[config.mk]
export PLATFORM = asap7
export DESIGN_NAME = mem_refill_ctl_flat
export DESIGN_NICKNAME = d
export VERILOG_FILES = /design/src/rtl/mem_refill_ctl_if.sv /design/src/rtl/mem_refill_ctl.sv /design/src/flat_wrapper.sv
export SDC_FILE = /design/constraint.sdc
export NUM_CORES = 1
export LEC_CHECK = 0
export BUFFER_PORTS_ARGS = -buffer_cell BUFx2_ASAP7_75t_R
export CELL_PAD_IN_SITES_DETAIL_PLACEMENT = 0
export CELL_PAD_IN_SITES_GLOBAL_PLACEMENT = 2
export CORE_MARGIN = 2
export CORE_UTILIZATION = 39
export CORNER = BC
export DETAILED_ROUTE_END_ITERATION = 8
export PLACE_DENSITY_LB_ADDON = 0.1
export SLEW_MARGIN = 30
export SYNTH_ARGS = -nofsm -noshare
export SYNTH_HDL_FRONTEND = slang
export SYNTH_SLANG_ARGS = --single-unit
[constraint.sdc]
# times in ps, capacitances in fF
create_clock -name clk -period 450 [get_ports clk]
set_input_delay 22.5 -clock clk [delete_from_list [all_inputs] [get_ports clk]]
set_output_delay 22.5 -clock clk [all_outputs]
set_load 2 [all_outputs]
[src/rtl/mem_refill_ctl_if.sv]
// Memory-bus bundle between the refill controller and the memory side.
// The controller issues one word-sized beat per request. Read data comes
// back on its own valid strobe some time after the request is accepted.
interface mem_refill_ctl_if #(
  parameter int ADDR_W = 32
) ();
  logic              o_mem_req_valid;
  logic              i_mem_req_ready;
  logic              o_mem_we;
  logic [ADDR_W-1:0] o_mem_addr;
  logic [31:0]       o_mem_wdata;
  logic              i_mem_rdata_valid;
  logic [31:0]       i_mem_rdata;

  modport master (
    output o_mem_req_valid,
    output o_mem_we,
    output o_mem_addr,
    output o_mem_wdata,
    input  i_mem_req_ready,
    input  i_mem_rdata_valid,
    input  i_mem_rdata
  );

  modport slave (
    input  o_mem_req_valid,
    input  o_mem_we,
    input  o_mem_addr,
    input  o_mem_wdata,
    output i_mem_req_ready,
    output i_mem_rdata_valid,
    output i_mem_rdata
  );
endinterface

[src/rtl/mem_refill_ctl.sv]
// Data-cache refill controller. On a miss it optionally writes back the
// dirty victim line, one beat at a time. It then reads the missing line
// one beat at a time and presents the whole line with a one-cycle
// response pulse.
module mem_refill_ctl #(
  parameter int ADDR_W     = 32,
  parameter int LINE_WORDS = 4
) (
  input  logic                    clk,
  input  logic                    rst,
  input  logic                    i_miss_req,
  input  logic [ADDR_W-1:0]       i_miss_addr,
  input  logic                    i_wb_dirty,
  input  logic [ADDR_W-1:0]       i_wb_addr,
  input  logic [32*LINE_WORDS-1:0] i_wb_line,
  output logic                    o_busy,
  output logic [32*LINE_WORDS-1:0] o_memory_line,
  output logic                    o_memory_response,
  mem_refill_ctl_if.master        mem
);
  localparam int CNT_W  = $clog2(LINE_WORDS);
  localparam int LINE_W = 32 * LINE_WORDS;
  localparam logic [ADDR_W-1:0] OFFSET_MASK = ADDR_W'(LINE_WORDS * 4 - 1);
  localparam logic [CNT_W-1:0]  LAST_BEAT   = CNT_W'(LINE_WORDS - 1);

  typedef enum logic [2:0] {
    IDLE,
    WB_REQ,
    RD_REQ,
    RD_WAIT,
    RESP
  } state_t;

  state_t            state, state_next;
  logic [CNT_W-1:0]  beat, beat_next;
  logic [ADDR_W-1:0] miss_base;
  logic [ADDR_W-1:0] wb_base;
  logic [LINE_W-1:0] wb_line;
  logic              capture;
  logic              store_word;
  logic [ADDR_W-1:0] beat_offset;

  // The byte offset of beat k within the line is 4k. Both line bases are
  // aligned, so adding this offset never carries into the tag bits.
  assign beat_offset = ADDR_W'({beat, 2'b00});

  // State register and beat counter
  always_ff @(posedge clk or negedge rst) begin
    if (!rst) begin
      state <= IDLE;
      beat  <= '0;
    end else begin
      state <= state_next;
      beat  <= beat_next;
    end
  end

  // Snapshot the request once in IDLE, so that later input changes cannot disturb the transaction
  always_ff @(posedge clk or negedge rst) begin
    if (!rst) begin
      miss_base <= '0;
      wb_base   <= '0;
      wb_line   <= '0;
    end else if (capture) begin
      miss_base <= i_miss_addr & ~OFFSET_MASK;
      wb_base   <= i_wb_addr & ~OFFSET_MASK;
      wb_line   <= i_wb_line;
    end
  end

  // Refill line assembly; a word is only overwritten when its read data arrives
  always_ff @(posedge clk or negedge rst) begin
    if (!rst) begin
      o_memory_line <= '0;
    end else if (store_word) begin
      o_memory_line[{beat, 5'b00000} +: 32] <= mem.i_mem_rdata;
    end
  end

  // Next-state and bus outputs; the outputs depend only on the registered state, so they stay stable during a stall
  always_comb begin
    state_next            = state;
    beat_next             = beat;
    capture               = 1'b0;
    store_word            = 1'b0;
    o_busy                = 1'b1;
    o_memory_response     = 1'b0;
    mem.o_mem_req_valid   = 1'b0;
    mem.o_mem_we          = 1'b0;
    mem.o_mem_addr        = '0;
    mem.o_mem_wdata       = '0;
    case (state)
      IDLE: begin
        o_busy = 1'b0;
        if (i_miss_req) begin
          capture    = 1'b1;
          beat_next  = '0;
          state_next = i_wb_dirty ? WB_REQ : RD_REQ;
        end
      end
      WB_REQ: begin
        mem.o_mem_req_valid = 1'b1;
        mem.o_mem_we        = 1'b1;
        mem.o_mem_addr      = wb_base + beat_offset;
        mem.o_mem_wdata     = wb_line[{beat, 5'b00000} +: 32];
        if (mem.i_mem_req_ready) begin
          beat_next = beat + CNT_W'(1);
          if (beat == LAST_BEAT) begin
            state_next = RD_REQ;
          end
        end
      end
      RD_REQ: begin
        mem.o_mem_req_valid = 1'b1;
        mem.o_mem_addr      = miss_base + beat_offset;
        if (mem.i_mem_req_ready) begin
          state_next = RD_WAIT;
        end
      end
      RD_WAIT: begin
        if (mem.i_mem_rdata_valid) begin
          store_word = 1'b1;
          beat_next  = beat + CNT_W'(1);
          state_next = (beat == LAST_BEAT) ? RESP : RD_REQ;
        end
      end
      RESP: begin
        o_memory_response = 1'b1;
        state_next        = IDLE;
      end
      default: begin
        state_next = IDLE;
      end
    endcase
  end
endmodule

[src/flat_wrapper.sv]
// flat-port wrapper written by rule: the top's interface ports become plain ports
module mem_refill_ctl_flat 
#(
  parameter int ADDR_W     = 32,
  parameter int LINE_WORDS = 4
)
  (clk, rst, i_miss_req, i_miss_addr, i_wb_dirty, i_wb_addr, i_wb_line, o_busy, o_memory_line, o_memory_response, mem_o_mem_req_valid, mem_o_mem_we, mem_o_mem_addr, mem_o_mem_wdata, mem_i_mem_req_ready, mem_i_mem_rdata_valid, mem_i_mem_rdata);
  mem_refill_ctl_if #(.ADDR_W(ADDR_W)) mem_i ();
  input  logic clk;
  input  logic rst;
  input  logic i_miss_req;
  input  logic [ADDR_W-1:0] i_miss_addr;
  input  logic i_wb_dirty;
  input  logic [ADDR_W-1:0] i_wb_addr;
  input  logic [32*LINE_WORDS-1:0] i_wb_line;
  output logic o_busy;
  output logic [32*LINE_WORDS-1:0] o_memory_line;
  output logic o_memory_response;
  output wire logic [$bits(mem_i.o_mem_req_valid)-1:0] mem_o_mem_req_valid;
  output wire logic [$bits(mem_i.o_mem_we)-1:0] mem_o_mem_we;
  output wire logic [$bits(mem_i.o_mem_addr)-1:0] mem_o_mem_addr;
  output wire logic [$bits(mem_i.o_mem_wdata)-1:0] mem_o_mem_wdata;
  input wire logic [$bits(mem_i.i_mem_req_ready)-1:0] mem_i_mem_req_ready;
  input wire logic [$bits(mem_i.i_mem_rdata_valid)-1:0] mem_i_mem_rdata_valid;
  input wire logic [$bits(mem_i.i_mem_rdata)-1:0] mem_i_mem_rdata;
  assign mem_o_mem_req_valid = mem_i.o_mem_req_valid;
  assign mem_o_mem_we = mem_i.o_mem_we;
  assign mem_o_mem_addr = mem_i.o_mem_addr;
  assign mem_o_mem_wdata = mem_i.o_mem_wdata;
  assign mem_i.i_mem_req_ready = mem_i_mem_req_ready;
  assign mem_i.i_mem_rdata_valid = mem_i_mem_rdata_valid;
  assign mem_i.i_mem_rdata = mem_i_mem_rdata;
  mem_refill_ctl #(.ADDR_W(ADDR_W), .LINE_WORDS(LINE_WORDS)) u_core (.clk(clk), .rst(rst), .i_miss_req(i_miss_req), .i_miss_addr(i_miss_addr), .i_wb_dirty(i_wb_dirty), .i_wb_addr(i_wb_addr), .i_wb_line(i_wb_line), .o_busy(o_busy), .o_memory_line(o_memory_line), .o_memory_response(o_memory_response), .mem(mem_i));
endmodule
After elaboration in Yosys (flattened, before gate mapping)
Index checks and enable logic that the tools add are counted.

word-level totals
  flip-flop bits (word level) = 317
  input port bits = 230
  output and inout port bits = 196
  word-level logic and storage cells = 51

cells by class
  add/sub/neg operators = 4
  equal/unequal tests = 10
  shifts and indexed selects = 3
  multiplexer cells = 23
  reduce and logical (&&, ||, !) cells = 5

operators with widths
  cell                      count
  $bwmux 128                1
  $shift 32x9->128 const A  1
  $shiftx 128x8->32         1
  $shiftx 32x9->128         1
  $add 32x4->32             2
  $pmux 32 s2               1
  $mux 32                   1
  $mux 3                    6
  $pmux 3 s4                1
  $neg 7->9                 1
  $mux 1                    8
  $mux 2                    4
  $ne 2x2->1 const B        4
  $eq 3x2->1 const B        2
  $pmux 2 s3                1
  $reduce_and 5->1          1
  $reduce_and 4->1          1
  $eq 3x1->1 const B        1
  $eq 3x3->1 const B        1
  $logic_not 3->1           1
  $reduce_bool 3->1         1
  $add 2x1->2 const B       1
  $eq 2x2->1 const B        1
  $ne 2x1->1 const B        1
  $reduce_or 2->1           1

Logic depth before layout (Yosys ltp)
Gate-level depths: netlist of run 1.

  word-level depth = 4
  depth in mapped cells = 7
  gate-level depth less buffers = 5

Worst setup path before layout of run 1
Ideal clock, no wire load.

  kind = reg2out
  from = register u_core.state[0]
  to = output mem_o_mem_addr[11]
  arrival time = 169.4 ps
  path slack = 258.1 ps
  cell stages (with the launch flop) = 7
  cells stage by stage = DFFASRHQNx1 BUFx4f INVx1 OR3x1 BUFx3 BUFx3 OAI22x1

on the way
  cells in the longest elaborated chain, start to end = 2
  elaborated cells on any way between the ends = 3
  those cells by class = eq/ne (2); mux (1)

RTL lines
  element                                   line                  source
  start: declaration                        mem_refill_ctl.sv:34  state_t state, state_next;
  start signal: assignment                  mem_refill_ctl.sv:53  state <= state_next;
  $eq 3x2->1 or $eq 3x1->1 (tied branches)  mem_refill_ctl.sv:92  case (state)
  $pmux 32 s2 (*)                           mem_refill_ctl.sv:92
  end: declaration                          flat_wrapper.sv:21    output wire logic [$bits(mem_i.o_mem_addr)-1:0] mem_o_mem_addr;

Every way passes the cells marked *; elsewhere a longest branch is shown, timed or not.

Final worst setup path of run 1
  from = register u_core.state[2]
  to = output mem_o_mem_addr[9]

The elaborated chain is that of the path after synthesis.

==> flow_metrics.py, run 1 <==
metrics = {
    "sta": {
        "rsz0062_at_grt": "no",
        "slew_violations": 0,
        "worst_pin_slew_ps": 236.5,
        "finalCritPeriodShare_pct": 74.58,
        "tns_ps": 0,
        "fmax_ghz": 2.980,
        "final_hold_viol_count": 0,
        "fin_skew_ps": 4.810,
        "fin_crit_ps": 335.6,
        "setup_viol": 0,
        "max_slew_margin_pct": 26.09,
    },
    "global_routing": {
        "grt_pass1_vias": 16160,
        "grt_max_degree": 107,
        "track_usage_pct": 9.226,
        "grt-ovfl-total": 0,
        "grt_pass1_wl_um": 9170,
    },
    "route": {
        "drt-initial-drc-count": 423,
        "drc": 0,
        "wl_per_cell_um": 2.040,
        "viasPerCell": 6.062,
        "ant_nets": 0,
        "m4WireLength_um": 693,
        "wl_um": 6311,
        "m2Wirelength_um": 2337,
        "firstDrtPassIters": 4,
        "vias": 18760,
        "m3RoutedLength_um": 2913,
        "maxUsedRoutingLayer": "M5",
    },
    "floorplan": {
        "die_x_um": 27.81,
        "rows": 87,
        "core-area_um2": 558.1,
        "start_util_pct": 39.62,
        "die_y_um": 27.81,
        "io_pins": 426,
        "die_area_um2": 773.5,
    },
    "logic_synthesis": {
        "yosysSeqAreaShare_pct": 54.34,
        "syn_avg_cell_area_um2": 0.1497,
        "synth_area_um2": 221.1,
        "async_flop_share_pct": 100.0,
        "yosysTopAreaCellShare_pct": 54.34,
        "ys_ff_latch": 317,
        "synth_most_common_cell": "DFFASRHQNx1",
        "ys_dominant_reg_cell": "DFFASRHQNx1",
        "yosysWarnings": 1,
        "synth_top_area_cell": "DFFASRHQNx1",
        "synth_cell_types": 29,
        "yosys-top-cells-area": "DFFASRHQNx1, NOR2x1, AO21x1",
        "syn_inst": 1477,
        "synthTopCellsByCount": "DFFASRHQNx1, NOR2x1, AO21x1",
    },
    "critical_path": {
        "required_ps": 428,
        "reg2regPathDepth": 6,
        "timing.rr.end": "u_core.wb_line[60]",
        "crit_arrival_ps": 313,
        "cp_max_fo": 28,
        "worst_setup_path_end_kind": "output pin",
        "worstSetupPathType": "register to output pin",
        "reg2reg_from": "u_core.state[1]",
        "worstSetupStartpoint": "u_core.state[2]",
        "crit_end": "mem_o_mem_addr[9]",
        "start_kind": "register",
        "r2r_slack_ps": 116,
    },
    "clock_network": {
        "cts_max_path_buffers": 3,
        "htreeDepth": 1,
        "cts.sinks": 317,
        "root_buffer": "BUFx8",
        "cts_buffers": 19,
        "clock_latency_ps": 67,
        "clkTransAtPathRegs_ps": 16,
        "tritoncts": "built",
    },
    "power_and_ir_drop": {
        "leakagePower_nw": 158.3,
        "power_density_nw_per_um2": 18950,
        "irDropWorstVdd_mv": 5.511,
    },
    "cells_and_area": {
        "fin_util_pct": 58.34,
        "synthToLayoutAreaGrowth_pct": 47.23,
        "drive_above_1_share_pct": 50.68,
        "num_antenna_cells": 0,
        "nets": 3138,
    },
    "run": {
        "maxCapViolations": 0,
    },
    "hold_path": {
        "holdCritPathClass": "input port to register",
        "min_from": "i_wb_line[16]",
    },
    "placed_design": {
        "place.gp.congestion": 0.5622,
        "dpl.hpwl_um": 4187,
        "port_buffers": 415,
    },
    "status": {
        "outcome": "complete, no violations",
    },
}
repair_timing:
item                      in CTS  in global routing
setup buffers                  0                  0
hold buffers                 469                291
hold endpoints to repair     398                223
report_power, final:
| part | total, mW | switching, mW | internal (mW) |
|---|---|---|---|
| Combinational | 3.05 | 1.29 | 1.77 |
| Sequential | 2.30 | 0.429 | 1.87 |
| Clock | 0.818 | 0.393 | 0.426 |
| Total | 6.17 | 2.11 | 4.06 |
worst min-delay path by stage:
stage | end | slack (ps) | cells after the start
2_1_floorplan | u_core.beat[0] | 6 | 0
3_3_place_gp | u_core.o_memory_line[27] | 30 | 1
3_5_place_dp | u_core.o_memory_line[27] | 28 | 1
4_1_cts | u_core.wb_line[7] | -34 | 2
5_1_grt | u_core.wb_line[26] | -0.3 | 5
6_report | u_core.wb_line[16] | 3 | 5
logic make-up (layout without fill, tap and decap cells):
| family | count (synthesis) | in the layout | synth area share (%) |
|---|---|---|---|
| AND/OR/NAND/NOR | 405 | 405 | 16.11 |
| buffers and inverters | 306 | 1432 | 9.231 |
| flip-flops | 317 | 317 | 54.34 |
| other | 2 | 319 | 0.03956 |
| AO/OA/AOI/OAI | 446 | 446 | 20.20 |
| XOR/XNOR | 1 | 1 | 0.07253 |
sequential cells by signal, indices dropped and copies added (netlist names):
| register | flops |
|---|---|
| u_core.wb_line | 128 |
| u_core.miss_base | 28 |
| u_core.beat | 2 |
| u_core.wb_base | 28 |
| u_core.o_memory_line | 128 |
| u_core.state | 3 |
through the flow:
step                      total power [mW]  cell area [um^2]  cells  hold WS [ps]  setup WS, ps
after detailed placement             4.819             261.9   2299         28.22         144.3
after floorplan                      4.260             235.0   1794         5.597         258.1
final                                6.170             325.6   3094         2.915         114.4
after CTS                            6.004             303.7   2801        -33.69         125.1
after global placement               4.805             261.9   2299         29.81         144.5
after global routing                 6.399             325.6   3094       -0.3073         102.2
worst max-delay path: stages, from the launching register on:
cell and delay, ps:
DFFASRHQNx1 73, INVx1 29, OR3x1 32, BUFx3 35, OAI22x1 24, BUFx2 22
layout make-up:
class                      count  area (um^2)
tie                          319        13.95
fill                        3198        232.5
clock inverter                 7       0.8019
sequential                   317        120.2
inverter                     202        8.894
multi-input combinational    852        80.92
tap                          174        5.074
clock buffer                  26        6.736
timing repair buffer        1197        89.04
placed cells by master, fill, tap and decap left out, drive strengths merged, types with 3 or more instances in the layout:
master / synthesis / routed
BUF: 104 / 1223
DFFASRHQN: 317 / 317
TIEHI: 1 / 317
AO21: 285 / 285
NOR2: 250 / 250
INV: 202 / 208
NAND2: 101 / 101
OA21: 66 / 66
OA211: 65 / 65
AND2: 36 / 36
OAI22: 28 / 28
AND3: 8 / 8
OR3: 3 / 3
OR4: 3 / 3
layer usage:
layer,vias up,track usage [%]
M3,1087,17.76
M7,-,0
M1,7246,-
M6,0,0
M5,0,3.146
M4,274,3.574
M2,10150,20.99
Power figures use the tool's default switching activity.
==> inputs of run 2 (changes only) <==
--- a/config.mk
+++ b/config.mk
@@ -9,7 +9,7 @@
 export CELL_PAD_IN_SITES_DETAIL_PLACEMENT = 0
 export CELL_PAD_IN_SITES_GLOBAL_PLACEMENT = 2
 export CORE_MARGIN = 2
-export CORE_UTILIZATION = 39
+export CORE_UTILIZATION = 36
 export CORNER = BC
 export DETAILED_ROUTE_END_ITERATION = 8
 export PLACE_DENSITY_LB_ADDON = 0.1
==> constraint.sdc (replaced) <==
# times in ps, capacitances in fF
create_clock -name clk -period 315 [get_ports clk]
set_input_delay 15.75 -clock clk [delete_from_list [all_inputs] [get_ports clk]]
set_output_delay 15.75 -clock clk [all_outputs]
set_load 2 [all_outputs]
==> flow_metrics.py, run 2 (synthesis results as in run 1) <==
metrics = {
    "cells_and_area": {
        "nets": 3310,
        "reg.largest.list": "u_core.o_memory_line: 128 flops, u_core.wb_line: 128 flops",
        "num_antenna_cells": 0,
        "final_common_cell": "BUFx2",
        "synthToLayoutAreaGrowth_pct": 53.94,
        "final_cell_mix": "BUFx2, DFFASRHQNx1, TIEHIx1, NOR2x1, AO21x1",
        "drive_above_1_share_pct": 54.02,
        "fillers": 3368,
    },
    "sta": {
        "fin_skew_ps": 5.721,
        "tns_ps": -154.3,
        "fmax_ghz": 2.966,
        "setup_ws_ps": -22.21,
        "fin_crit_ps": 337.2,
        "final_hold_viol_count": 0,
        "worst_pin_slew_ps": 211.2,
        "max_slew_margin_pct": 33.99,
        "setup_viol": 11,
        "slew_violations": 0,
        "finalCritPeriodShare_pct": 107.1,
    },
    "floorplan": {
        "die_area_um2": 828.5,
        "start_util_pct": 36.39,
        "rows": 91,
        "io_pins": 426,
        "die_y_um": 28.78,
        "die_x_um": 28.78,
        "core-area_um2": 607.7,
    },
    "clock_network": {
        "clkTransAtPathRegs_ps": 13,
        "cts.sinks": 317,
        "clock_latency_ps": 67,
        "htreeDepth": 1,
        "cts_max_path_buffers": 3,
        "cts_buffers": 19,
        "tritoncts": "built",
        "root_buffer": "BUFx8",
    },
    "critical_path": {
        "crit_arrival_ps": 321,
        "cp_max_fo": 59,
        "start_kind": "register",
        "required_ps": 299,
        "worst_setup_path_end_kind": "output pin",
        "worstSetupPathType": "register to output pin",
    },
    "global_routing": {
        "track_usage_pct": 8.734,
        "grt_max_degree": 133,
        "grt_pass1_wl_um": 9298,
        "grt_pass1_vias": 16220,
        "grt-ovfl-total": 0,
    },
    "route": {
        "ant_nets": 0,
        "vias": 19500,
        "wl_um": 6648,
        "firstDrtPassIters": 4,
        "drc": 0,
        "drt-initial-drc-count": 434,
        "wl_per_cell_um": 2.033,
        "viasPerCell": 5.965,
    },
    "placed_design": {
        "dpl.hpwl_um": 4371,
        "place.gp.congestion": 0.5682,
        "place_ws_ps": 67.30,
        "port_buffers": 415,
    },
    "hold_path": {
        "holdCritPathClass": "input port to register",
    },
    "run": {
        "maxCapViolations": 0,
    },
    "status": {
        "violations": "negative setup slack",
        "outcome": "complete, but fails checks",
    },
    "power_and_ir_drop": {
        "leakagePower_nw": 169.8,
        "power.total_mw": 8.975,
        "power_density_nw_per_um2": 26370,
        "irDropWorstVdd_mv": 8.361,
    },
}
-- run 2: what timing repair did --
item / 4_1_cts / 5_1_grt
setup endpoints to repair: 0 / 42
setup buffers: 0 / 11
endpoints found under the hold margin: 420 / 332
resized for setup: 0 / 21
hold buffers: 474 / 426
-- run 2: area by class of cell --
type                       count  area [um^2]  area share, %
timing repair buffer        1369        103.1          30.28
clock buffer                  26        6.692          1.966
sequential                   317        120.2          35.30
multi-input combinational    852        82.09          24.11
tie                          319        13.95          4.099
tap                          182        5.307          1.559
clock inverter                 3       0.2479        0.07281
inverter                     202        8.894          2.613
-- run 2: final timing paths --
path	from	endpoint	slack [ps]	cells after the start
min in group asynchronous	rst	u_core.o_memory_line[105]	23	6
worst min register to register	u_core.o_memory_line[40]	u_core.o_memory_line[40]	49	2
worst min-delay path	mem_i_mem_rdata[31]	u_core.o_memory_line[127]	2	5
worst max-delay path	u_core.beat[0]	mem_o_mem_wdata[2]	-22	6
max in group asynchronous	rst	u_core.wb_line[111]	210	7
worst max register to register	u_core.state[0]	u_core.wb_line[20]	45	6
-- run 2: where the power goes --
part / total, mW / internal, mW / leakage, nW / switching, mW
Clock: 1.14 / 0.596 / 6.75 / 0.542
Combinational: 4.55 / 2.64 / 126 / 1.90
Sequential: 3.29 / 2.67 / 37.3 / 0.623
-- run 2: per-stage QoR --
step / instances / cell area (um^2) / util (%) / hold slack [ps]
5_1_grt: 3270 / 340.4 / 56.02 / -0.7086
3_3_place_gp: 2327 / 264.6 / 43.54 / 30.51
2_1_floorplan: 1794 / 235.0 / - / -1.154
3_5_place_dp: 2327 / 264.6 / 43.54 / 29.62
6_report: 3270 / 340.4 / 56.02 / 1.527
4_1_cts: 2830 / 306.1 / 50.37 / -40.15
-- run 2: metal layers --
layer	wire, um	up-vias	track usage [%]
M5	326	4	2.587
M2	2460	10570	19.51
M6	3	0	0
M4	796	276	4.136
M3	3060	1071	16.76
M1	-	7586	-
M7	0	-	0
-- run 2: worst max-delay path, stage by stage, from the launching register on --
cell         delay (ps)
DFFASRHQNx1          53
BUFx24               27
BUFx24               21
NAND2x1              33
OA211x2              25
OA21x2               16
BUFx2                16
==> inputs of run 3 (changes only) <==
--- a/config.mk
+++ b/config.mk
@@ -13,6 +13,7 @@
 export CORNER = BC
 export DETAILED_ROUTE_END_ITERATION = 8
 export PLACE_DENSITY_LB_ADDON = 0.1
+export REMOVE_ABC_BUFFERS = 1
 export SLEW_MARGIN = 30
 export SYNTH_ARGS = -nofsm -noshare
 export SYNTH_HDL_FRONTEND = slang
==> flow_metrics.py, run 3 (synthesis results as in run 1) <==
metrics = {
    "critical_path": {
        "cp_cell_sequence": "BUFx24 > NAND2x1 > OA211x2 > OA21x2 > BUFx2",
        "start_kind": "register",
        "worst_setup_path_end_kind": "output pin",
        "crit_arrival_ps": 295,
        "required_ps": 299,
        "timing.rr.end": "u_core.o_memory_line[127]",
        "reg2reg_from": "u_core.state[0]",
        "crit_slowest_cell": "DFFASRHQNx1",
        "worstSetupPathType": "register to output pin",
        "cp_max_fo": 133,
        "reg2regPathDepth": 6,
        "max_stage_delay_ps": 51,
        "r2r_slack_ps": 50,
    },
    "power_and_ir_drop": {
        "power.total_mw": 8.896,
        "leakagePower_nw": 165.6,
        "irDropWorstVdd_mv": 7.455,
        "power_density_nw_per_um2": 26400,
    },
    "route": {
        "drc": 0,
        "wl_per_cell_um": 2.056,
        "m2Wirelength_um": 2479,
        "firstDrtPassIters": 4,
        "m4WireLength_um": 753,
        "wl_um": 6697,
        "vias": 19530,
        "m3RoutedLength_um": 3086,
        "viasPerCell": 5.995,
        "ant_nets": 0,
        "drt-initial-drc-count": 361,
    },
    "clock_network": {
        "root_buffer": "BUFx8",
        "clock_latency_ps": 69,
        "htreeDepth": 1,
        "cts.sinks": 317,
        "clkTransAtPathRegs_ps": 13,
        "cts_buffers": 19,
        "cts_max_path_buffers": 3,
        "tritoncts": "built",
    },
    "global_routing": {
        "grt_pass1_wl_um": 9522,
        "track_usage_pct": 8.950,
        "grt-ovfl-total": 0,
        "grt_max_degree": 134,
        "grt_pass1_vias": 16580,
    },
    "cells_and_area": {
        "final_area_um2": 337.0,
        "drive_above_1_share_pct": 53.20,
        "final_common_cell": "BUFx2",
        "synthToLayoutAreaGrowth_pct": 52.38,
        "num_antenna_cells": 0,
        "reg.largest.list": "u_core.o_memory_line: 128 flops, u_core.wb_line: 128 flops",
        "final_cell_mix": "BUFx2, DFFASRHQNx1, TIEHIx1, NOR2x1, AO21x1",
        "nets": 3294,
    },
    "floorplan": {
        "die_y_um": 28.78,
        "io_pins": 426,
        "core-area_um2": 607.7,
        "die_area_um2": 828.5,
        "rows": 91,
        "start_util_pct": 36.39,
        "die_x_um": 28.78,
    },
    "sta": {
        "setup_viol": 0,
        "setup_ws_ps": 3.910,
        "max_slew_margin_pct": 41.34,
        "holdWs_ps": 3.176,
        "fmax_ghz": 3.215,
        "final_hold_viol_count": 0,
        "fin_crit_ps": 311.1,
        "rsz0062_at_grt": "yes",
        "finalCritPeriodShare_pct": 98.76,
        "fin_skew_ps": 7.139,
        "worst_pin_slew_ps": 187.7,
        "slew_violations": 0,
    },
    "run": {
        "maxCapViolations": 0,
    },
    "placed_design": {
        "place_ws_ps": 63.29,
        "place_area_um2": 263.5,
        "place.gp.congestion": 0.5660,
        "dpl.hpwl_um": 4388,
        "port_buffers": 415,
    },
    "hold_path": {
        "holdCritPathClass": "input port to register",
        "holdPathStages": 5,
        "min_from": "mem_i_mem_req_ready",
        "hold-path-endpoint": "u_core.state[1]",
    },
    "status": {
        "outcome": "complete, no violations",
    },
}
-- run 3: changes by cell type in the layout (fill, tap and decap cells not counted) --
cell,delta
BUFx12,-1
BUFx16f,-2
BUFx2,+2
BUFx3,-6
BUFx6f,-12
BUFx8,+2
INVx3,+2
INVx4,+3
INVx5,-1
NAND2x1,+19
NAND2x2,-19
-- run 3: worst max-delay path: cells and delay by family (launching register included) --
kind,cells,cell delay (ps)
AO/OA/AOI/OAI,2,41
buffers and inverters,2,46
AND/OR/NAND/NOR,1,32
flip-flops,1,51
-- run 3: final cells by class --
class	count	area [um^2]
Clock buffer	25	6.663
Timing Repair Buffer	1353	100.4
Tap cell	182	5.307
Clock inverter	7	0.5540
Fill cell	3350	270.7
Multi-Input combinational cell	852	80.98
Inverter	202	8.894
Tie cell	319	13.95
Sequential cell	317	120.2
-- run 3: stage by stage --
stage	TNS (ps)	std cells	utilization [%]
floorplan	-91773	1690	-
global placement	0	2318	43.36
detailed placement	0	2318	43.36
CTS	0	2821	50.20
global route	-24.76	3257	55.45
finish	0	3257	55.45
-- run 3: per-layer routing --
| layer | part of all wire (%) | GRT usage, % |
|---|---|---|
| M2 | 37 | 20.10 |
| M3 | 46 | 16.89 |
| M4 | 11 | 4.071 |
| M5 | 5.6 | 3.097 |
| M6 | 0.060 | 0 |
| M7 | 0 | 0 |
-- run 3: how the worst max path moves through the flow --
stage          slack, ps                        end  depth (start not counted)            start
6_report               4        mem_o_mem_wdata[10]                          5   u_core.beat[0]
5_1_grt               -5        mem_o_mem_wdata[18]                          5   u_core.beat[0]
4_1_cts                4        mem_o_mem_wdata[10]                          5  u_core.state[1]
3_5_place_dp          63   u_core.o_memory_line[97]                          5  u_core.state[1]
3_3_place_gp          64  u_core.o_memory_line[119]                          5  u_core.state[1]
2_1_floorplan       -305         u_core.wb_base[24]                          3  u_core.state[1]
-- run 3: where the power goes --
| group | total, mW | switching (mW) | internal, mW |
|---|---|---|---|
| sequential | 3.28 | 0.613 | 2.67 |
| combinational | 4.45 | 1.88 | 2.57 |
| clock | 1.16 | 0.562 | 0.601 |
-- run 3: what timing repair did --
item	4_1_cts	5_1_grt
resized for setup	0	1
setup buffers	0	4
hold buffers	471	432
endpoints found under the setup margin	0	25
hold endpoints to repair	538	312
